**src/rtl/oflow_feature_extraction_pipe_if.sv**
```systemverilog
`default_nettype none
`timescale 1ns/1ps
// ============================================================================
// Module      : oflow_feature_extraction_pipe_if
// Description : Bbox input stream and feature output stream of the feature
//               extraction pipe, grouped into one bundle.
//               slave  : the feature extraction pipe (consumes bbox, produces
//                        features)
//               master : the environment (bbox buffer + registration)
// Revision    : 1.0 - initial release
// ============================================================================
interface oflow_feature_extraction_pipe_if #(
    parameter int COORD_W = 11,
    parameter int DIM_W   = 8,
    parameter int COLOR_W = 24,
    parameter int CNT_W   = 8
);
    localparam int BBOX_W = 2*COORD_W + 2*DIM_W + 2*COLOR_W;

    // bbox stream {x_tl,y_tl,width,height,color1,color2}
    logic [BBOX_W-1:0]    bbox;
    logic                 bbox_valid;
    logic                 bbox_ready;

    // feature stream (FIFO head)
    logic [2*COORD_W-1:0] cm_concate;
    logic [4*COORD_W-1:0] position_concate;
    logic [DIM_W-1:0]     width;
    logic [DIM_W-1:0]     height;
    logic [COLOR_W-1:0]   color1;
    logic [COLOR_W-1:0]   color2;
    logic [CNT_W-1:0]     obj_idx;
    logic                 clip;
    logic                 feat_valid;
    logic                 feat_ready;

    modport master (
        output bbox, bbox_valid, feat_ready,
        input  bbox_ready, cm_concate, position_concate, width, height,
               color1, color2, obj_idx, clip, feat_valid
    );

    modport slave (
        input  bbox, bbox_valid, feat_ready,
        output bbox_ready, cm_concate, position_concate, width, height,
               color1, color2, obj_idx, clip, feat_valid
    );
endinterface
`default_nettype wire

```
**src/rtl/oflow_feature_extraction_pipe.sv**
```systemverilog
`default_nettype none
`timescale 1ns/1ps
// ============================================================================
// Module      : oflow_feature_extraction_pipe
// Description : Batch feature extractor. Accepts num_obj bbox vectors, computes
//               bottom-right corner and centre of mass per object through one
//               register stage, and queues the results in an output FIFO for
//               registration. Pulses done_fe once every object has been popped.
// Build macro : OFLOW_FE_CLAMP_EN - saturate x_br/y_br/x_cm/y_cm at
//               X_MAX/Y_MAX and flag clip; otherwise sums wrap and clip is 0.
// Ports       : clk, reset_N (async active-low)
//               start_fe/num_obj/abort_fe - batch control from core_fsm
//               bus (slave)              - bbox in, feature FIFO head out
//               busy, done_fe            - batch status to core_fsm
// Revision    : 1.0 - initial release
// ============================================================================
module oflow_feature_extraction_pipe #(
    parameter int COORD_W    = 11,
    parameter int DIM_W      = 8,
    parameter int COLOR_W    = 24,
    parameter int FIFO_DEPTH = 4,
    parameter int CNT_W      = 8,
    parameter int X_MAX      = 2047,
    parameter int Y_MAX      = 2047
) (
    input  logic                 clk,
    input  logic                 reset_N,
    input  logic                 start_fe,
    input  logic [CNT_W-1:0]     num_obj,
    input  logic                 abort_fe,
    oflow_feature_extraction_pipe_if.slave bus,
    output logic                 busy,
    output logic                 done_fe
);
    localparam int BBOX_W = 2*COORD_W + 2*DIM_W + 2*COLOR_W;
    localparam int ENT_W  = 6*COORD_W + 2*DIM_W + 2*COLOR_W + 1;
    localparam int PTR_W  = $clog2(FIFO_DEPTH);
    localparam logic [COORD_W:0] c_X_LIM = (COORD_W+1)'(X_MAX);
    localparam logic [COORD_W:0] c_Y_LIM = (COORD_W+1)'(Y_MAX);
`ifdef OFLOW_FE_CLAMP_EN
    localparam bit c_CLAMP_EN = 1'b1;
`else
    localparam bit c_CLAMP_EN = 1'b0;
`endif

    typedef enum logic [1:0] {
        S_IDLE = 2'd0,
        S_RUN  = 2'd1,
        S_DONE = 2'd2
    } state_t;

    state_t              state_q, state_d;
    logic [CNT_W-1:0]    num_q, acc_q, pop_q;
    logic                s1_valid_q;
    logic [ENT_W-1:0]    s1_data_q;
    logic [ENT_W-1:0]    mem_q [FIFO_DEPTH];
    logic [PTR_W-1:0]    wr_ptr_q, rd_ptr_q;
    logic [PTR_W:0]      cnt_q;

    // Returns {clip, value}; saturation only when the clamp build is enabled.
    function automatic logic [COORD_W:0] sat(input logic [COORD_W:0] sum,
                                             input logic [COORD_W:0] lim);
        if (c_CLAMP_EN && (sum > lim))
            sat = {1'b1, lim[COORD_W-1:0]};
        else
            sat = {1'b0, sum[COORD_W-1:0]};
    endfunction

    // ---------------- bbox unpack and arithmetic ----------------
    logic [COORD_W-1:0] w_x_tl, w_y_tl;
    logic [DIM_W-1:0]   w_wid, w_hgt;
    logic [COLOR_W-1:0] w_c1, w_c2;
    logic [COORD_W:0]   w_xbr, w_ybr, w_xcm, w_ycm;
    logic               w_clip;
    logic [ENT_W-1:0]   w_entry;

    assign w_x_tl = bus.bbox[BBOX_W-1 -: COORD_W];
    assign w_y_tl = bus.bbox[BBOX_W-COORD_W-1 -: COORD_W];
    assign w_wid  = bus.bbox[2*COLOR_W+2*DIM_W-1 -: DIM_W];
    assign w_hgt  = bus.bbox[2*COLOR_W+DIM_W-1 -: DIM_W];
    assign w_c1   = bus.bbox[2*COLOR_W-1 -: COLOR_W];
    assign w_c2   = bus.bbox[COLOR_W-1:0];

    // One extra bit of headroom so overflow is visible to the clamp.
    assign w_xbr = sat({1'b0, w_x_tl} + (COORD_W+1)'(w_wid), c_X_LIM);
    assign w_ybr = sat({1'b0, w_y_tl} + (COORD_W+1)'(w_hgt), c_Y_LIM);
    assign w_xcm = sat({1'b0, w_x_tl} + (COORD_W+1)'(w_wid >> 1), c_X_LIM);
    assign w_ycm = sat({1'b0, w_y_tl} + (COORD_W+1)'(w_hgt >> 1), c_Y_LIM);
    assign w_clip = w_xbr[COORD_W] | w_ybr[COORD_W] | w_xcm[COORD_W] | w_ycm[COORD_W];

    assign w_entry = {w_xcm[COORD_W-1:0], w_ycm[COORD_W-1:0],
                      w_x_tl, w_y_tl, w_xbr[COORD_W-1:0], w_ybr[COORD_W-1:0],
                      w_wid, w_hgt, w_c1, w_c2, w_clip};

    // ---------------- handshakes ----------------
    logic [PTR_W+1:0] w_occ;
    logic             w_accept, w_pop, w_push;
    logic [ENT_W-1:0] w_head;

    // Stage-1 counts as occupied so a FIFO slot is always reserved for it.
    assign w_occ          = (PTR_W+2)'(cnt_q) + (PTR_W+2)'(s1_valid_q);
    assign bus.bbox_ready = (state_q == S_RUN) && (acc_q < num_q) &&
                            (w_occ < (PTR_W+2)'(FIFO_DEPTH));
    assign w_accept       = bus.bbox_valid && bus.bbox_ready;
    assign bus.feat_valid = (cnt_q != '0);
    assign w_pop          = bus.feat_valid && bus.feat_ready;
    assign w_push         = s1_valid_q;

    assign w_head = mem_q[rd_ptr_q];
    assign {bus.cm_concate, bus.position_concate, bus.width, bus.height,
            bus.color1, bus.color2, bus.clip} = w_head;
    assign bus.obj_idx = pop_q;

    assign busy    = (state_q != S_IDLE);
    assign done_fe = (state_q == S_DONE);

    // ---------------- FSM ----------------
    always_comb begin
        state_d = state_q;
        case (state_q)
            S_IDLE: if (start_fe) state_d = (num_obj == '0) ? S_DONE : S_RUN;
            S_RUN:  if (w_pop && ((pop_q + CNT_W'(1)) == num_q)) state_d = S_DONE;
            S_DONE: state_d = S_IDLE;
            default: state_d = S_IDLE;
        endcase
        if (abort_fe) state_d = S_IDLE;
    end

    always_ff @(posedge clk or negedge reset_N) begin
        if (!reset_N) state_q <= S_IDLE;
        else          state_q <= state_d;
    end

    // ---------------- counters, stage-1, FIFO control ----------------
    always_ff @(posedge clk or negedge reset_N) begin
        if (!reset_N) begin
            num_q      <= '0;
            acc_q      <= '0;
            pop_q      <= '0;
            s1_valid_q <= 1'b0;
            s1_data_q  <= '0;
            wr_ptr_q   <= '0;
            rd_ptr_q   <= '0;
            cnt_q      <= '0;
        end else if (abort_fe) begin
            num_q      <= '0;
            acc_q      <= '0;
            pop_q      <= '0;
            s1_valid_q <= 1'b0;
            wr_ptr_q   <= '0;
            rd_ptr_q   <= '0;
            cnt_q      <= '0;
        end else begin
            if ((state_q == S_IDLE) && start_fe) begin
                num_q <= num_obj;
                acc_q <= '0;
                pop_q <= '0;
            end
            if (w_accept) begin
                acc_q     <= acc_q + CNT_W'(1);
                s1_data_q <= w_entry;
            end
            s1_valid_q <= w_accept;
            if (w_push) wr_ptr_q <= wr_ptr_q + PTR_W'(1);
            if (w_pop) begin
                rd_ptr_q <= rd_ptr_q + PTR_W'(1);
                pop_q    <= pop_q + CNT_W'(1);
            end
            case ({w_push, w_pop})
                2'b10:   cnt_q <= cnt_q + (PTR_W+1)'(1);
                2'b01:   cnt_q <= cnt_q - (PTR_W+1)'(1);
                default: cnt_q <= cnt_q;
            endcase
        end
    end

    // Storage is reset so the head outputs read as zero out of reset.
    always_ff @(posedge clk or negedge reset_N) begin
        if (!reset_N) begin
            for (int i = 0; i < FIFO_DEPTH; i++) mem_q[i] <= '0;
        end else if (w_push && !abort_fe) begin
            mem_q[wr_ptr_q] <= s1_data_q;
        end
    end
endmodule
`default_nettype wire

```
**src/flat_wrapper.sv**
```systemverilog
// flat-port wrapper written by rule: the top's interface ports become plain ports
module oflow_feature_extraction_pipe_flat 
#(
    parameter int COORD_W    = 11,
    parameter int DIM_W      = 8,
    parameter int COLOR_W    = 24,
    parameter int FIFO_DEPTH = 4,
    parameter int CNT_W      = 8,
    parameter int X_MAX      = 2047,
    parameter int Y_MAX      = 2047
)
  (clk, reset_N, start_fe, num_obj, abort_fe, busy, done_fe, bus_bbox, bus_bbox_valid, bus_feat_ready, bus_bbox_ready, bus_cm_concate, bus_position_concate, bus_width, bus_height, bus_color1, bus_color2, bus_obj_idx, bus_clip, bus_feat_valid);
  oflow_feature_extraction_pipe_if #(.COORD_W(COORD_W), .DIM_W(DIM_W), .COLOR_W(COLOR_W), .CNT_W(CNT_W)) bus_i ();
  input  logic clk;
  input  logic reset_N;
  input  logic start_fe;
  input  logic [CNT_W-1:0] num_obj;
  input  logic abort_fe;
  output logic busy;
  output logic done_fe;
  input wire logic [$bits(bus_i.bbox)-1:0] bus_bbox;
  input wire logic [$bits(bus_i.bbox_valid)-1:0] bus_bbox_valid;
  input wire logic [$bits(bus_i.feat_ready)-1:0] bus_feat_ready;
  output wire logic [$bits(bus_i.bbox_ready)-1:0] bus_bbox_ready;
  output wire logic [$bits(bus_i.cm_concate)-1:0] bus_cm_concate;
  output wire logic [$bits(bus_i.position_concate)-1:0] bus_position_concate;
  output wire logic [$bits(bus_i.width)-1:0] bus_width;
  output wire logic [$bits(bus_i.height)-1:0] bus_height;
  output wire logic [$bits(bus_i.color1)-1:0] bus_color1;
  output wire logic [$bits(bus_i.color2)-1:0] bus_color2;
  output wire logic [$bits(bus_i.obj_idx)-1:0] bus_obj_idx;
  output wire logic [$bits(bus_i.clip)-1:0] bus_clip;
  output wire logic [$bits(bus_i.feat_valid)-1:0] bus_feat_valid;
  assign bus_i.bbox = bus_bbox;
  assign bus_i.bbox_valid = bus_bbox_valid;
  assign bus_i.feat_ready = bus_feat_ready;
  assign bus_bbox_ready = bus_i.bbox_ready;
  assign bus_cm_concate = bus_i.cm_concate;
  assign bus_position_concate = bus_i.position_concate;
  assign bus_width = bus_i.width;
  assign bus_height = bus_i.height;
  assign bus_color1 = bus_i.color1;
  assign bus_color2 = bus_i.color2;
  assign bus_obj_idx = bus_i.obj_idx;
  assign bus_clip = bus_i.clip;
  assign bus_feat_valid = bus_i.feat_valid;
  oflow_feature_extraction_pipe #(.COORD_W(COORD_W), .DIM_W(DIM_W), .COLOR_W(COLOR_W), .FIFO_DEPTH(FIFO_DEPTH), .CNT_W(CNT_W), .X_MAX(X_MAX), .Y_MAX(Y_MAX)) u_core (.clk(clk), .reset_N(reset_N), .start_fe(start_fe), .num_obj(num_obj), .abort_fe(abort_fe), .bus(bus_i), .busy(busy), .done_fe(done_fe));
endmodule
```
**config.mk**
```make
export PLATFORM = asap7
export DESIGN_NAME = oflow_feature_extraction_pipe_flat
export DESIGN_NICKNAME = d
export VERILOG_FILES = /design/src/rtl/oflow_feature_extraction_pipe_if.sv /design/src/rtl/oflow_feature_extraction_pipe.sv /design/src/flat_wrapper.sv
export SDC_FILE = /design/constraint.sdc
export NUM_CORES = 1
export LEC_CHECK = 0
export BUFFER_PORTS_ARGS = -buffer_cell BUFx4_ASAP7_75t_R
export CELL_PAD_IN_SITES_DETAIL_PLACEMENT = 0
export CELL_PAD_IN_SITES_GLOBAL_PLACEMENT = 2
export CORE_UTILIZATION = 35
export CORNER = BC
export CTS_BUF_LIST = BUFx16f_ASAP7_75t_R
export DETAILED_ROUTE_END_ITERATION = 12
export GPL_ROUTABILITY_DRIVEN = 1
export PLACE_DENSITY = 0.77
export SLEW_MARGIN = 10
export SYNTH_ARGS = -nofsm -noshare
export SYNTH_HDL_FRONTEND = slang
export SYNTH_SLANG_ARGS = --single-unit
export TNS_END_PERCENT = 100
```
**constraint.sdc**
```tcl
# times in ps, capacitances in fF
create_clock -name clk -period 575 [get_ports clk]
set_input_delay 0 -clock clk [delete_from_list [all_inputs] [get_ports clk]]
set_output_delay 0 -clock clk [all_outputs]
set_load 1 [all_outputs]
```
; ---- Word level (Yosys, flattened, before mapping)
; Index checks and enable logic that the tools add are counted.
[totals]
regBits = 688
in_bits = 100
elab_cells = 85
out_inout_bits = 143
[op_classes]
reduce_logical = 21
eq_ne = 7
n_mux = 25
n_addsub = 11
bitwise_logic = 3
magnitude_cmp = 5
[op_table]
columns = op, n
row1 = $bwmux W524, 1
row2 = $mux W131, 3
row3 = $bmux W131 S2, 1
row4 = $demux W131 S2, 1
row5 = $mux W8, 7
row6 = $add A11 B7 Y11, 2
row7 = $add A11 B8 Y11, 2
row8 = $add A8 B1 Y8 const B, 2
row9 = $mux W2, 8
row10 = $reduce_bool A3 Y1, 4
row11 = $eq A8 B8 Y1, 1
row12 = $logic_and A1 B1 Y1, 8
row13 = $logic_not A8 Y1, 1
row14 = $lt A8 B8 Y1, 1
row15 = $reduce_bool A2 Y1, 4
row16 = $ge A3 B3 Y1 const B, 2
row17 = $ne A3 B3 Y1 const B, 2
row18 = $not A2 Y3, 2
row19 = $pmux W3 S2, 1
row20 = $add A2 B1 Y2 const B, 2
row21 = $add A3 B1 Y4, 1
row22 = $eq A2 B1 Y1 const B, 2
row23 = $eq A2 B2 Y1 const B, 2
row24 = $lt A4 B3 Y1 const B, 1
row25 = 10 further kinds, 11

; ---- Longest topological paths before layout
; Gate-level depths: netlist (run 1).
[logic_depth]
ltp_word = 6
ltp_mapped = 13

; ---- Least setup slack after synthesis (run 1)
; No wires, ideal clock.
[synth_path]
kind = input port to flip-flop
start = input bus_bbox[64]
end = register u_core.s1_data_q[75]
n_path_buf = 0
t_arrival_ps = 232.1
required_ps = 560.3
path_stages = 12
path_slack_ps = 328.2
setup_ps = 14.7
path_cell_list = AND2x2 > MAJx2 > MAJx2 > MAJx2 > MAJx2 > MAJx2 > MAJx2 > FAx1 > INVx1 > AND3x1 > XOR2x2 > OA21x2
[synth_via]
elab_chain_cells = 1
[synth_lines]
columns = item, line
row1 = "start, declared", flat_wrapper.sv:21  ; input wire logic [$bits(bus_i.bbox)-1:0] bus_bbox;
row2 = $add A11 B8 Y11, oflow_feature_extraction_pipe.sv:86  ; assign w_ybr = sat({1'b0, w_y_tl} + (COORD_W+1)'(w_hgt), c_Y_LIM);
row3 = "end signal, assigned", oflow_feature_extraction_pipe.sv:161  ; s1_data_q <= w_entry;
row4 = "end, declared", oflow_feature_extraction_pipe.sv:55  ; logic [ENT_W-1:0] s1_data_q;
; No other way between the ends.
; A chain may end at the register's enable or synchronous reset.

; ---- Worst setup path after layout (run 1)
[layout_path]
start = register u_core.num_q[6]
end = register u_core.s1_data_q[12]
[layout_via]
elab_chain_cells = 5
[layout_lines]
columns = item, line
row1 = "start, declared", oflow_feature_extraction_pipe.sv:53  ; logic [CNT_W-1:0] num_q, acc_q, pop_q;
row2 = "start signal, assigned", oflow_feature_extraction_pipe.sv:155  ; num_q <= num_obj;
row3 = $lt A8 B8 Y1, oflow_feature_extraction_pipe.sv:102  ; assign bus.bbox_ready = (state_q == S_RUN) && (acc_q < num_q) &&
row4 = $logic_and A1 B1 Y1 (2 in a row), oflow_feature_extraction_pipe.sv:102
row5 = $logic_and A1 B1 Y1, oflow_feature_extraction_pipe.sv:104  ; assign w_accept = bus.bbox_valid && bus.bbox_ready;
row6 = $reduce_and A2 Y1 (no source line), -
; No other way between the ends.

==> results.md, run 1 <==
- Rows: 141
- Max Cap Viol: 0
- Crit end category: flip-flop
- Unique masters post-synth: 43
- Leak pwr: 341 nW
- Minimum clock period after layout: 422 ps
- Layout area overhead: 21.0%
- Worst Path Required: 625 ps
- DRT antenna net count: 0
- Worst Hold Class: input pin to async pin
- Status: finished, violations left
- Largest family of logic cells by synthesized area: compound AO/OA/AOI/OAI gates
- Crit path kind: flip-flop to flip-flop
- Buffers plus inverters on the worst setup path: 3
- Final Hold Viols: 0
- Final period util: 0.733
- WL/cell: 2.46 um
- Area occupied by registers: 259 um2
- Final instance area: 619 um2
- Die height: 40.2 um
- Share of cells above drive strength 1: 0.363
- Latest clock arrival within the worst-skew pair: 70 ps
- Final HPWL DP: 7630 um
- CTS tree: done
- Worst path max stage delay: 62 ps
- Maximum root-to-sink buffer count: 3
- Cts bufs inserted: 40
- Place WS: 185 ps
- Placeable Area: 1450 um2
- Global Route Usage Sum: 0.0927
- Skew final: 8.51 ps
- Synthesized-area fraction occupied by xor and xnor cells: 0.0211
- Setup TNS: 0 ps
- DR iter-0 viols: 660
- Critical-path top delay cell: INVx5
- Synthesized area per cell: 0.148 um2
- Compound-Gate Fraction of Synth Area: 0.223
- Starting Density: 0.352
- Vias per cell: 6.99
- Fmax: 2370 MHz
- Cells after synthesis: 3457
- VDD IR max: 6.62 mV
- Fillers: 7501
- Worst-margin pin slew: 334 ps
- H-tree Lvls: 2
- Layout Nets: 4858
- Final Setup Violations: 0
- Die Wd: 40.2 um
- Number of global-route vias before repair: 31960
- Post-CTS Setup Inserts: 0
- Hold Slack: 6.90 ps
- Pins Over Slew Limit: 23
- Reg2reg setup slack: 153 ps
- Fraction of the mapped netlist area in simple logic gates: 0.174
- P per Cell Area: 11600 nW/um2
- Register area share after synthesis: 0.507
- Die Area: 1620 um2
- Most frequent cells in the layout: 684 x DFFASRHQNx1, 684 x TIEHIx1, 522 x BUFx2
- Total gr overflow: 0
- Final worst setup slack: 153 ps
- Residual DRC: 0
- Yosys warnings: 1
- Post-synth ARST share: 1.00
- Crit path max-delay family: buffers and inverters
- I/O Pins: 243
- Critical path data arrival time: 472 ps
- Yosys reg bits: 684
- Final wirelength: 12600 um
- Largest net degree at the start of global routing: 118
- Mapped cell area: 511 um2
- Adder-cell share of the synthesized area: 0.0118
- Placed Area: 564 um2
- First drt pass iteration count: 4
- Root buffer cell: BUFx16f
- First-pass GRT wire length: 18900 um
- Clock tree sinks: 684
- Crit Path Max Fanout: 55
- Via count: 35838
- Clock transition at path regs: 13 ps
- Crit path cell chain: XNOR2x2 > OA21x2 > AND5x2 > NAND2x2 > NAND3x2 > INVx5 > BUFx6f > NOR2x1 > AO21x1 > BUFx2
- Area occupied by multi-input gates: 220 um2
- Slew headroom: -0.0434
- I/O Buffers: 241
- RSZ-0062 raised after global routing: false
- Ant diodes: 0
- Ys flop type: DFFASRHQNx1
- Worst setup SP type: flip-flop
- Violated checks: max-slew violations
- GPL Wtd Cong: 0.537
kinds of logic after synthesis:
family / count (synthesis)
other: 2
adder cells (fa/ha/maj): 40
XOR/XNOR: 67
buffers and inverters: 552
AO/OA/AOI/OAI: 1103
AND/OR/NAND/NOR: 1009
flip-flops: 684
final cells by class:
cell class / count / area share
inverter: 299 / 0.0213
timing repair buffer: 818 / 0.112
tap: 353 / 0.0166
clock inverter: 31 / 0.00511
clock buffer: 41 / 0.0213
sequential: 684 / 0.419
tie: 685 / 0.0484
multi-input combinational: 2219 / 0.356
power breakdown:
| part | internal (mW) | switching [mW] | leakage [nW] | total, mW |
|---|---|---|---|---|
| Combinational | 1.78 | 1.28 | 242 | 3.06 |
| Sequential | 2.27 | 0.499 | 83.9 | 2.77 |
| Clock | 0.682 | 0.701 | 15.3 | 1.38 |
path summary, 6_finish.rpt:
check	startpoint	end	cells after the start
min in group clk	bus_bbox[81]	u_core.s1_data_q[104]	6
setup / recovery	u_core.num_q[6]	u_core.s1_data_q[12]	10
hold reg to reg	u_core.mem_q[212]	u_core.mem_q[212]	1
hold / removal	reset_N	u_core.mem_q[522]	5
max in group asynchronous	reset_N	u_core.mem_q[514]	6
setup reg to reg	u_core.num_q[6]	u_core.s1_data_q[12]	10
worst reg2reg max path: cells and delay by family (launching register included):
| kind | cells | stage delay (ps) |
|---|---|---|
| AO/OA/AOI/OAI | 2 | 29 |
| XOR/XNOR | 1 | 28 |
| buffers and inverters | 3 | 188 |
| flip-flops | 1 | 56 |
| AND/OR/NAND/NOR | 4 | 106 |
registers in the layout, summed over array words and instances, names as in the netlist:
name	flops
u_core.mem_q	520
u_core.state_q	2
u_core.rd_ptr_q	2
u_core.bus.obj_idx	8
u_core.s1_valid_q	1
u_core.num_q	8
u_core.cnt_q	3
u_core.acc_q	8
u_core.s1_data_q	130
u_core.wr_ptr_q	2
per-layer routing:
layer / vias up / global-route usage / routed length (um)
M4: 241 / 0.0145 / 840
M6: 0 / 0 / 0
M5: 0 / 0.0155 / 303
M2: 21004 / 0.225 / 5090
M7: - / 0 / 0
M3: 1528 / 0.196 / 6410
M1: 13065 / - / -
Yosys cell counts, types with 2 or more instances:
master         n  area (um2)
AND2x2       287        25.1
AND3x1        14        1.22
AND4x1         2       0.204
AO21x1       361        31.6
AO22x1         3       0.394
AO32x1         6       0.700
AOI21x1      276        32.2
BUFx2        245        17.9
BUFx3          2       0.175
BUFx4f         5       0.583
DFFASRHQNx1  684         259
FAx1          11        2.25
INVx1        298        13.0
MAJx2         29        3.81
NAND2x1      440        38.5
NOR2x1       237        20.7
OA211x2      144        16.8
OA21x2       298        30.4
OAI21x1        8       0.933
OR2x2          7       0.612
OR3x1         10       0.875
OR4x1          5       0.510
XNOR2x1        2       0.350
XNOR2x2       48        7.70
XOR2x2        17        2.73
per-stage QoR:
stage | power, mW | util | instances
finish | 7.20 | 0.426 | 5130
CTS | 7.26 | 0.426 | 5130
global placement | 5.67 | 0.388 | 4535
floorplan | 4.68 | - | 4140
global route | 7.47 | 0.426 | 5130
detailed placement | 5.67 | 0.388 | 4535
repair_timing:
item	in CTS	in global routing
setup endpoints to repair	0	0
hold buffers	523	0
endpoints found under the hold margin	358	0
(Power assumes the default switching activity.)
==> run 2, diff against run 1 <==
- ABC_AREA: unset -> 1
- PLACE_DENSITY: 0.77 -> 0.8
- clock period: 575 -> 350 ps (I/O delays scaled with it)
==> run 2 against run 1 <==
Compared with the run above:
- the flow now finishes without violations
- cell area rose by 1.4%
- via count rose by 2.4%
- area after synthesis rose by 0.63%
- combinational power rose by 68%
- clock power rose by 60%
- critical path depth fell by 4
- global-route usage barely moved
- clock-buffer cell count fell by 1
- sequential power rose by 48%
==> results.md, run 2 <==
- Status: finished clean (was finished, violations left)
- Final worst setup slack: 23.7 ps (was 153 ps)
- Buffers plus inverters on the worst setup path: 3 (unchanged)
- Global Route Usage Sum: 0.0924 (was 0.0927)
- Register area share after synthesis: 0.504 (was 0.507)
- Share of cells above drive strength 1: 0.301 (was 0.363)
- Setup TNS: 0 ps (unchanged)
- Combinational Power Share: 0.450 (was 0.424)
- Area fraction of the dominant cell type after synthesis: 0.504 (was 0.507)
- Ys flop type: DFFASRHQNx1 (unchanged)
- Critical-path top delay cell: DFFASRHQNx1 (was INVx5)
- Worst setup SP type: flip-flop (unchanged)
- DRT antenna net count: 0 (unchanged)
- Critical path data arrival time: 326 ps (was 472 ps)
- I/O Pins: 243 (unchanged)
- Fmax: 3060 MHz
- Cts bufs inserted: 40 (unchanged)
- Layout area overhead: 21.9% (was 21.0%)
- M4 wire len: 931 um (was 840 um)
- Ant diodes: 0 (unchanged)
- Starting Density: 0.353 (was 0.352)
- Clk pwr share: 0.192 (about the same)
- CTS tree: done (unchanged)
- Total gr overflow: 0 (unchanged)
- Max Cap Viol: 0 (unchanged)
- Vias per cell: 7.00 (was 6.99)
- Sw Ratio: 0.355 (was 0.344)
- DR iter-0 viols: 606 (was 660)
- Reg2reg setup slack: 43 ps (was 153 ps)
- Maximum root-to-sink buffer count: 3 (unchanged)
- Crit Path Max Fanout: 134 (was 55)
- Post-synth top cells: 684 x DFFASRHQNx1, 670 x AO21x1, 570 x NAND2x1 (was 684 x DFFASRHQNx1, 440 x NAND2x1, 361 x AO21x1)
- Die Area: 1630 um2 (was 1620 um2)
- Layout Nets: 4977 (was 4858)
- M3 WL: 6360 um (was 6410 um)
- Leading post-synthesis cells by cell area: DFFASRHQNx1 50%, AO21x1 11%, NAND2x1 9.7% (was DFFASRHQNx1 51%, NAND2x1 7.5%, AOI21x1 6.3%)
- Unique masters post-synth: 38 (was 43)
- Sequential share of power: 0.358 (was 0.384)
- Largest Register: u_core.mem_q (unchanged)
- Skew final: 8.11 ps (was 8.51 ps)
- Count leader, synth: DFFASRHQNx1 (unchanged)
- Most frequent cells in the layout: 684 x DFFASRHQNx1, 684 x TIEHIx1, 670 x AO21x1 (was 684 x DFFASRHQNx1, 684 x TIEHIx1, 522 x BUFx2)
- Die height: 40.3 um (was 40.2 um)
- Worst path max stage delay: 55 ps (was 62 ps)
- Yosys warnings: 1 (unchanged)
- Crit path max-delay family: buffers and inverters (unchanged)
- Top flop regs: u_core.mem_q (520), u_core.s1_data_q (130) (unchanged)
- Largest net degree at the start of global routing: 263 (was 118)
- Synthesized area per cell: 0.148 um2 (about the same)
- VDD IR max: 6.78 mV (was 6.62 mV)
- Hold Slack: 8.15 ps (was 6.90 ps)
- WL/cell: 2.43 um (was 2.46 um)
- Yosys reg bits: 684 (unchanged)
- Wire length on M2: 5180 um (was 5090 um)
- Area occupied by multi-input gates: 221 um2 (was 220 um2)
- Clock transition at path regs: 17 ps (was 13 ps)
- Number of global-route vias before repair: 32766 (was 31960)
- Final wirelength: 12700 um (was 12600 um)
- Placeable Area: 1460 um2 (was 1450 um2)
- Leak pwr: 334 nW (was 341 nW)
- Crit path cell chain: BUFx24 > BUFx24 > AO21x1 > AO21x1 > NAND2x1 > BUFx4 (was XNOR2x2 > OA21x2 > AND5x2 > NAND2x2 > NAND3x2 > INVx5 > BUFx6f > NOR2x1 > AO21x1 > BUFx2)
- Latest clock arrival within the worst-skew pair: 68 ps (was 70 ps)
- Final period util: 0.932
- RSZ-0062 raised after global routing: false (unchanged)
- First-pass GRT wire length: 19100 um (was 18900 um)
- Crit path kind: flip-flop to primary output (was flip-flop to flip-flop)
- Final instance area: 627 um2 (was 619 um2)
- Pins Over Slew Limit: 0 (was 23)
- Root buffer cell: BUFx16f (unchanged)
- H-tree Lvls: 2 (unchanged)
- Post-route insts no fill: 5246 (was 5130)
- Post-synth ARST share: 1.00 (unchanged)
- Clock tree sinks: 684 (unchanged)
- Int Pwr: 7.39 mW (was 4.72 mW)
- Final HPWL DP: 8140 um (was 7630 um)
- GPL Wtd Cong: 0.547 (was 0.537)
- Final Setup Violations: 0 (unchanged)
- Cells after synthesis: 3485 (was 3457)
- Final Hold Viols: 0 (unchanged)
- Post-CTS Setup Inserts: 0 (unchanged)
- First drt pass iteration count: 3 (was 4)
- Mapped cell area: 514 um2 (was 511 um2)
- Worst Hold Class: input pin to flip-flop (was input pin to async pin)
- Via count: 36697 (was 35838)
- Minimum clock period after layout: 326 ps
- Placed cells: 4621 (was 4535)
- P per Cell Area: 18300 nW/um2 (was 11600 nW/um2)
- Cell taking the most area after synthesis: DFFASRHQNx1 (unchanged)
- Slew headroom: 0.0920 (was -0.0434)
- Place WS: 68.1 ps (was 185 ps)
- Crit end category: primary output (was flip-flop)
- Area occupied by registers: 259 um2 (unchanged)
- Sw Pwr: 4.07 mW (was 2.48 mW)
- Max reg flops: 520 (unchanged)
- I/O Buffers: 241 (unchanged)
- Worst-margin pin slew: 291 ps (was 334 ps)
- Placed Area: 570 um2 (was 564 um2)
- Rows: 141 (unchanged)
- Residual DRC: 0 (unchanged)
- Worst Path Required: 350 ps (was 625 ps)
- Fillers: 7290 (was 7501)
- Die Wd: 40.3 um (was 40.2 um)
## run 2: cell families (layout without fill, tap and decap cells)
kind of cell / Yosys count / count (layout) / share of synthesized area
DFF: 684 / 684 / 0.504
AOI/OAI and AO/OA: 1394 / 1394 / 0.267
buffers and inverters: 535 / 1260 / 0.0665
adders and majority gates: 14 / 14 / 0.00513
xor gates and xnor gates: 64 / 64 / 0.0200
and+or+nand+nor: 792 / 792 / 0.137
other: 2 / 685 / 0.000170
## run 2: metrics by stage
| stage | total power, mW | util |
|---|---|---|
| 4_1_cts | 11.5 | 0.430 |
| 5_1_grt | 11.9 | 0.430 |
| 3_5_place_dp | 8.97 | 0.391 |
| 6_report | 11.5 | 0.430 |
| 2_1_floorplan | 7.65 | - |
| 3_3_place_gp | 8.95 | 0.391 |
## run 2: worst reg2reg max path, stage by stage, from the launching register on
cell and delay, ps:
DFFASRHQNx1 53, INVx2 17, NOR2x1 14, AO21x1 19
INVx1 9, OAI21x1 11, AOI21x1 26, NAND3x2 45
BUFx3 57, OAI21x1 26, BUFx2 16
## run 2: final cells by class
class,count,area share
clock buffers,40,0.0205
clock inverters,29,0.00439
inverters,284,0.0199
multi-input cells,2264,0.353
flip-flops and latches,684,0.413
well taps,353,0.0164
tie cells,685,0.0478
repair buffers,907,0.125
## run 2: power groups by stage
stage	Clock (mW)	Combinational, mW	Sequential [mW]
after floorplan	0	3.54	4.12
after global placement	0	4.80	4.16
after detailed placement	0	4.81	4.16
after CTS	2.23	5.19	4.10
after global routing	2.32	5.43	4.13
final	2.21	5.15	4.10
## run 2: timing repair
item                                   4_1_cts  5_1_grt
hold buffers                               553        0
endpoints found under the hold margin      621        0
resized for setup                            0        0
## run 2: worst paths after layout
kind	from	to	depth (start not counted)
worst min-delay path	abort_fe	u_core.state_q[1]	5
min in group asynchronous	reset_N	u_core.mem_q[147]	6
worst max-delay path	u_core.rd_ptr_q[0]	bus_position_concate[21]	6
worst max register to register	u_core.num_q[5]	u_core.s1_data_q[89]	10
worst min register to register	u_core.cnt_q[2]	u_core.cnt_q[2]	1
max in group asynchronous	reset_N	u_core.mem_q[195]	8
## run 2: routing by layer
layer  vias to the layer above  track usage  share of wire
M1                       13458            -              -
M2                       21380        0.227           0.41
M7                           -            0              0
M4                         226       0.0185          0.073
M5                           0       0.0124          0.021
M3                        1633        0.193           0.50
M6                           0            0              0
==> run 3, diff against run 2 <==
- HOLD_SLACK_MARGIN: unset -> 15.0
- TNS_END_PERCENT: 100 -> unset
==> run 3 against run 2 <==
Compared with the run above:
- combinational power grew 2%
- sequential cell count is the same
- total power grew 0.65%
- global-route usage grew 0.10 points
- worst hold slack gained 16 ps
- critical path type unchanged
- die area is the same
- clock-buffer cell count is the same
- clock power is essentially flat
==> results.md, run 3 (same netlist as run 2, synthesis figures left out) <==
- Die height: 40.3 um (unchanged)
- Setup TNS: 0 ps (unchanged)
- Ant diodes: 0 (unchanged)
- Final HPWL DP: 8140 um (unchanged)
- P per Cell Area: 18000 nW/um2 (was 18300 nW/um2)
- Critical-path top delay cell: DFFASRHQNx1 (unchanged)
- I/O Pins: 243 (unchanged)
- Top flop regs: u_core.mem_q (520), u_core.s1_data_q (130) (unchanged)
- Fillers: 7289 (was 7290)
- Sequential share of power: 0.356 (was 0.358)
- Via count: 37427 (was 36697)
- Worst path max stage delay: 55 ps (about the same)
- First drt pass iteration count: 4 (was 3)
- Rows: 141 (unchanged)
- Post-CTS resize count: 0 (unchanged)
- H-tree Lvls: 2 (unchanged)
- Clock tree sinks: 684 (unchanged)
- Largest net degree at the start of global routing: 263 (unchanged)
- Minimum clock period after layout: 325 ps (was 326 ps)
- Root buffer cell: BUFx16f (unchanged)
- Total power: 11.5 mW (about the same)
- Critical path data arrival time: 325 ps (was 326 ps)
- First-pass GRT wire length: 19400 um (was 19100 um)
- M3 WL: 6490 um (was 6360 um)
- Global Route Usage Sum: 0.0934 (was 0.0924)
- Latest clock arrival within the worst-skew pair: 68 ps (about the same)
- Crit Path Max Fanout: 134 (unchanged)
- Clock transition at path regs: 15 ps (was 17 ps)
- WL/cell: 2.38 um (was 2.43 um)
- Number of global-route vias before repair: 33643 (was 32766)
- Most frequent cells in the layout: 715 x BUFx2, 684 x DFFASRHQNx1, 684 x TIEHIx1 (was 684 x DFFASRHQNx1, 684 x TIEHIx1, 670 x AO21x1)
- Layout Nets: 5139 (was 4977)
- Sw Ratio: 0.355 (about the same)
- Maximum root-to-sink buffer count: 3 (unchanged)
- Max reg flops: 520 (unchanged)
- CTS tree: done (unchanged)
- DRT antenna net count: 0 (unchanged)
- Residual DRC: 0 (unchanged)
- Post-CTS Setup Inserts: 0 (unchanged)
- Starting Density: 0.353 (unchanged)
- Worst setup SP type: flip-flop (unchanged)
- Crit end category: primary output (unchanged)
- Max Cap Viol: 0 (unchanged)
- Final period util: 0.929 (was 0.932)
- Layout area overhead: 24.2% (was 21.9%)
- Die Area: 1630 um2 (unchanged)
- Share of cells above drive strength 1: 0.324 (was 0.301)
- Final Setup Violations: 0 (unchanged)
- Skew final: 7.68 ps (was 8.11 ps)
- M4 wire len: 944 um (was 931 um)
- Status: finished clean (unchanged)
- GPL Wtd Cong: 0.547 (unchanged)
- Int Pwr: 7.44 mW (was 7.39 mW)
- Sw Pwr: 4.09 mW (was 4.07 mW)
- Cts bufs inserted: 40 (unchanged)
- I/O Buffers: 241 (unchanged)
- Placeable Area: 1460 um2 (unchanged)
- Slew headroom: 0.0916 (was 0.0920)
- Final Hold Viols: 0 (unchanged)
- Final wirelength: 12900 um (was 12700 um)
- Fmax: 3080 MHz (was 3060 MHz)
- VDD IR max: 6.80 mV (was 6.78 mV)
- Die Wd: 40.3 um (unchanged)
- Commonest non-fill, non-tap cell in the layout: BUFx2
- Clk pwr share: 0.191 (was 0.192)
- DR iter-0 viols: 617 (was 606)
- Leak pwr: 341 nW (was 334 nW)
- Combinational Power Share: 0.453 (was 0.450)
- Worst-margin pin slew: 291 ps (about the same)
- RSZ-0062 raised after global routing: false (unchanged)
- Hold Slack: 24.3 ps (was 8.15 ps)
- Largest Register: u_core.mem_q (unchanged)
- Crit path cell chain: BUFx24 > BUFx24 > AO21x1 > AO21x1 > NAND2x1 > BUFx4 (unchanged)
- Total gr overflow: 0 (unchanged)
- Pins Over Slew Limit: 0 (unchanged)
- Wire length on M2: 5170 um (was 5180 um)
- Vias per cell: 6.92 (was 7.00)
- Worst Path Required: 350 ps (about the same)
- Worst Hold Class: input pin to flip-flop (unchanged)
- Crit path kind: flip-flop to primary output (unchanged)
## run 3: per-layer routing
layer	GRT usage	share of wire	vias to the layer above
M6	0	0	0
M4	0.0185	0.073	230
M5	0.0129	0.021	0
M3	0.196	0.50	1698
M1	-	-	13782
M2	0.228	0.40	21717
M7	0	0	-
## run 3: worst max-delay path: cells and delay by family, from the launching register on
kind / cells / cell delay (ps)
buf+inv: 3 / 80
compound gates: 2 / 53
flops: 1 / 55
simple gates: 1 / 16
## run 3: path summary, 6_finish.rpt
kind / depth (start not counted) / slack (ps) / start / end
max: 6 / 25 / u_core.rd_ptr_q[0] / bus_position_concate[21]
min in group asynchronous: 8 / 30 / reset_N / u_core.mem_q[133]
max reg2reg: 10 / 44 / u_core.num_q[5] / u_core.s1_data_q[89]
min: 8 / 24 / num_obj[4] / u_core.num_q[4]
min reg2reg: 1 / 45 / u_core.cnt_q[2] / u_core.cnt_q[2]
max in group asynchronous: 10 / 149 / reset_N / u_core.mem_q[195]
## run 3: through the flow
stage                     cells  setup slack [ps]  utilization  area, um2
final                      5408              25.0        0.439        639
after global routing       5408             0.486        0.439        639
after CTS                  5405              24.1        0.438        638
after detailed placement   4621              68.1        0.391        570
after global placement     4621              71.5        0.391        570
after floorplan            4168               131            -        544
## run 3: what timing repair did
action,in CTS,in global routing
hold buffers,715,0
hold endpoints to repair,778,0
endpoints found under the setup margin,0,46
## run 3: final cells by class
cell class                      count  area [um2]  area share
Clock inverter                     29        2.76     0.00431
Timing Repair Buffer             1069        90.4       0.141
Clock buffer                       40        12.8      0.0201
Sequential cell                   684         259       0.406
Inverter                          284        12.5      0.0196
Multi-Input combinational cell   2264         221       0.346
Tie cell                          685        30.0      0.0469
Tap cell                          353        10.3      0.0161
## run 3: power groups by stage
| stage | combinational, mW | sequential (mW) | clock [mW] |
|---|---|---|---|
| finish | 5.23 | 4.10 | 2.21 |
| global route | 5.51 | 4.13 | 2.32 |
| CTS | 5.26 | 4.10 | 2.23 |
| floorplan | 3.54 | 4.12 | 0 |
| detailed placement | 4.81 | 4.16 | 0 |
| global placement | 4.80 | 4.16 | 0 |
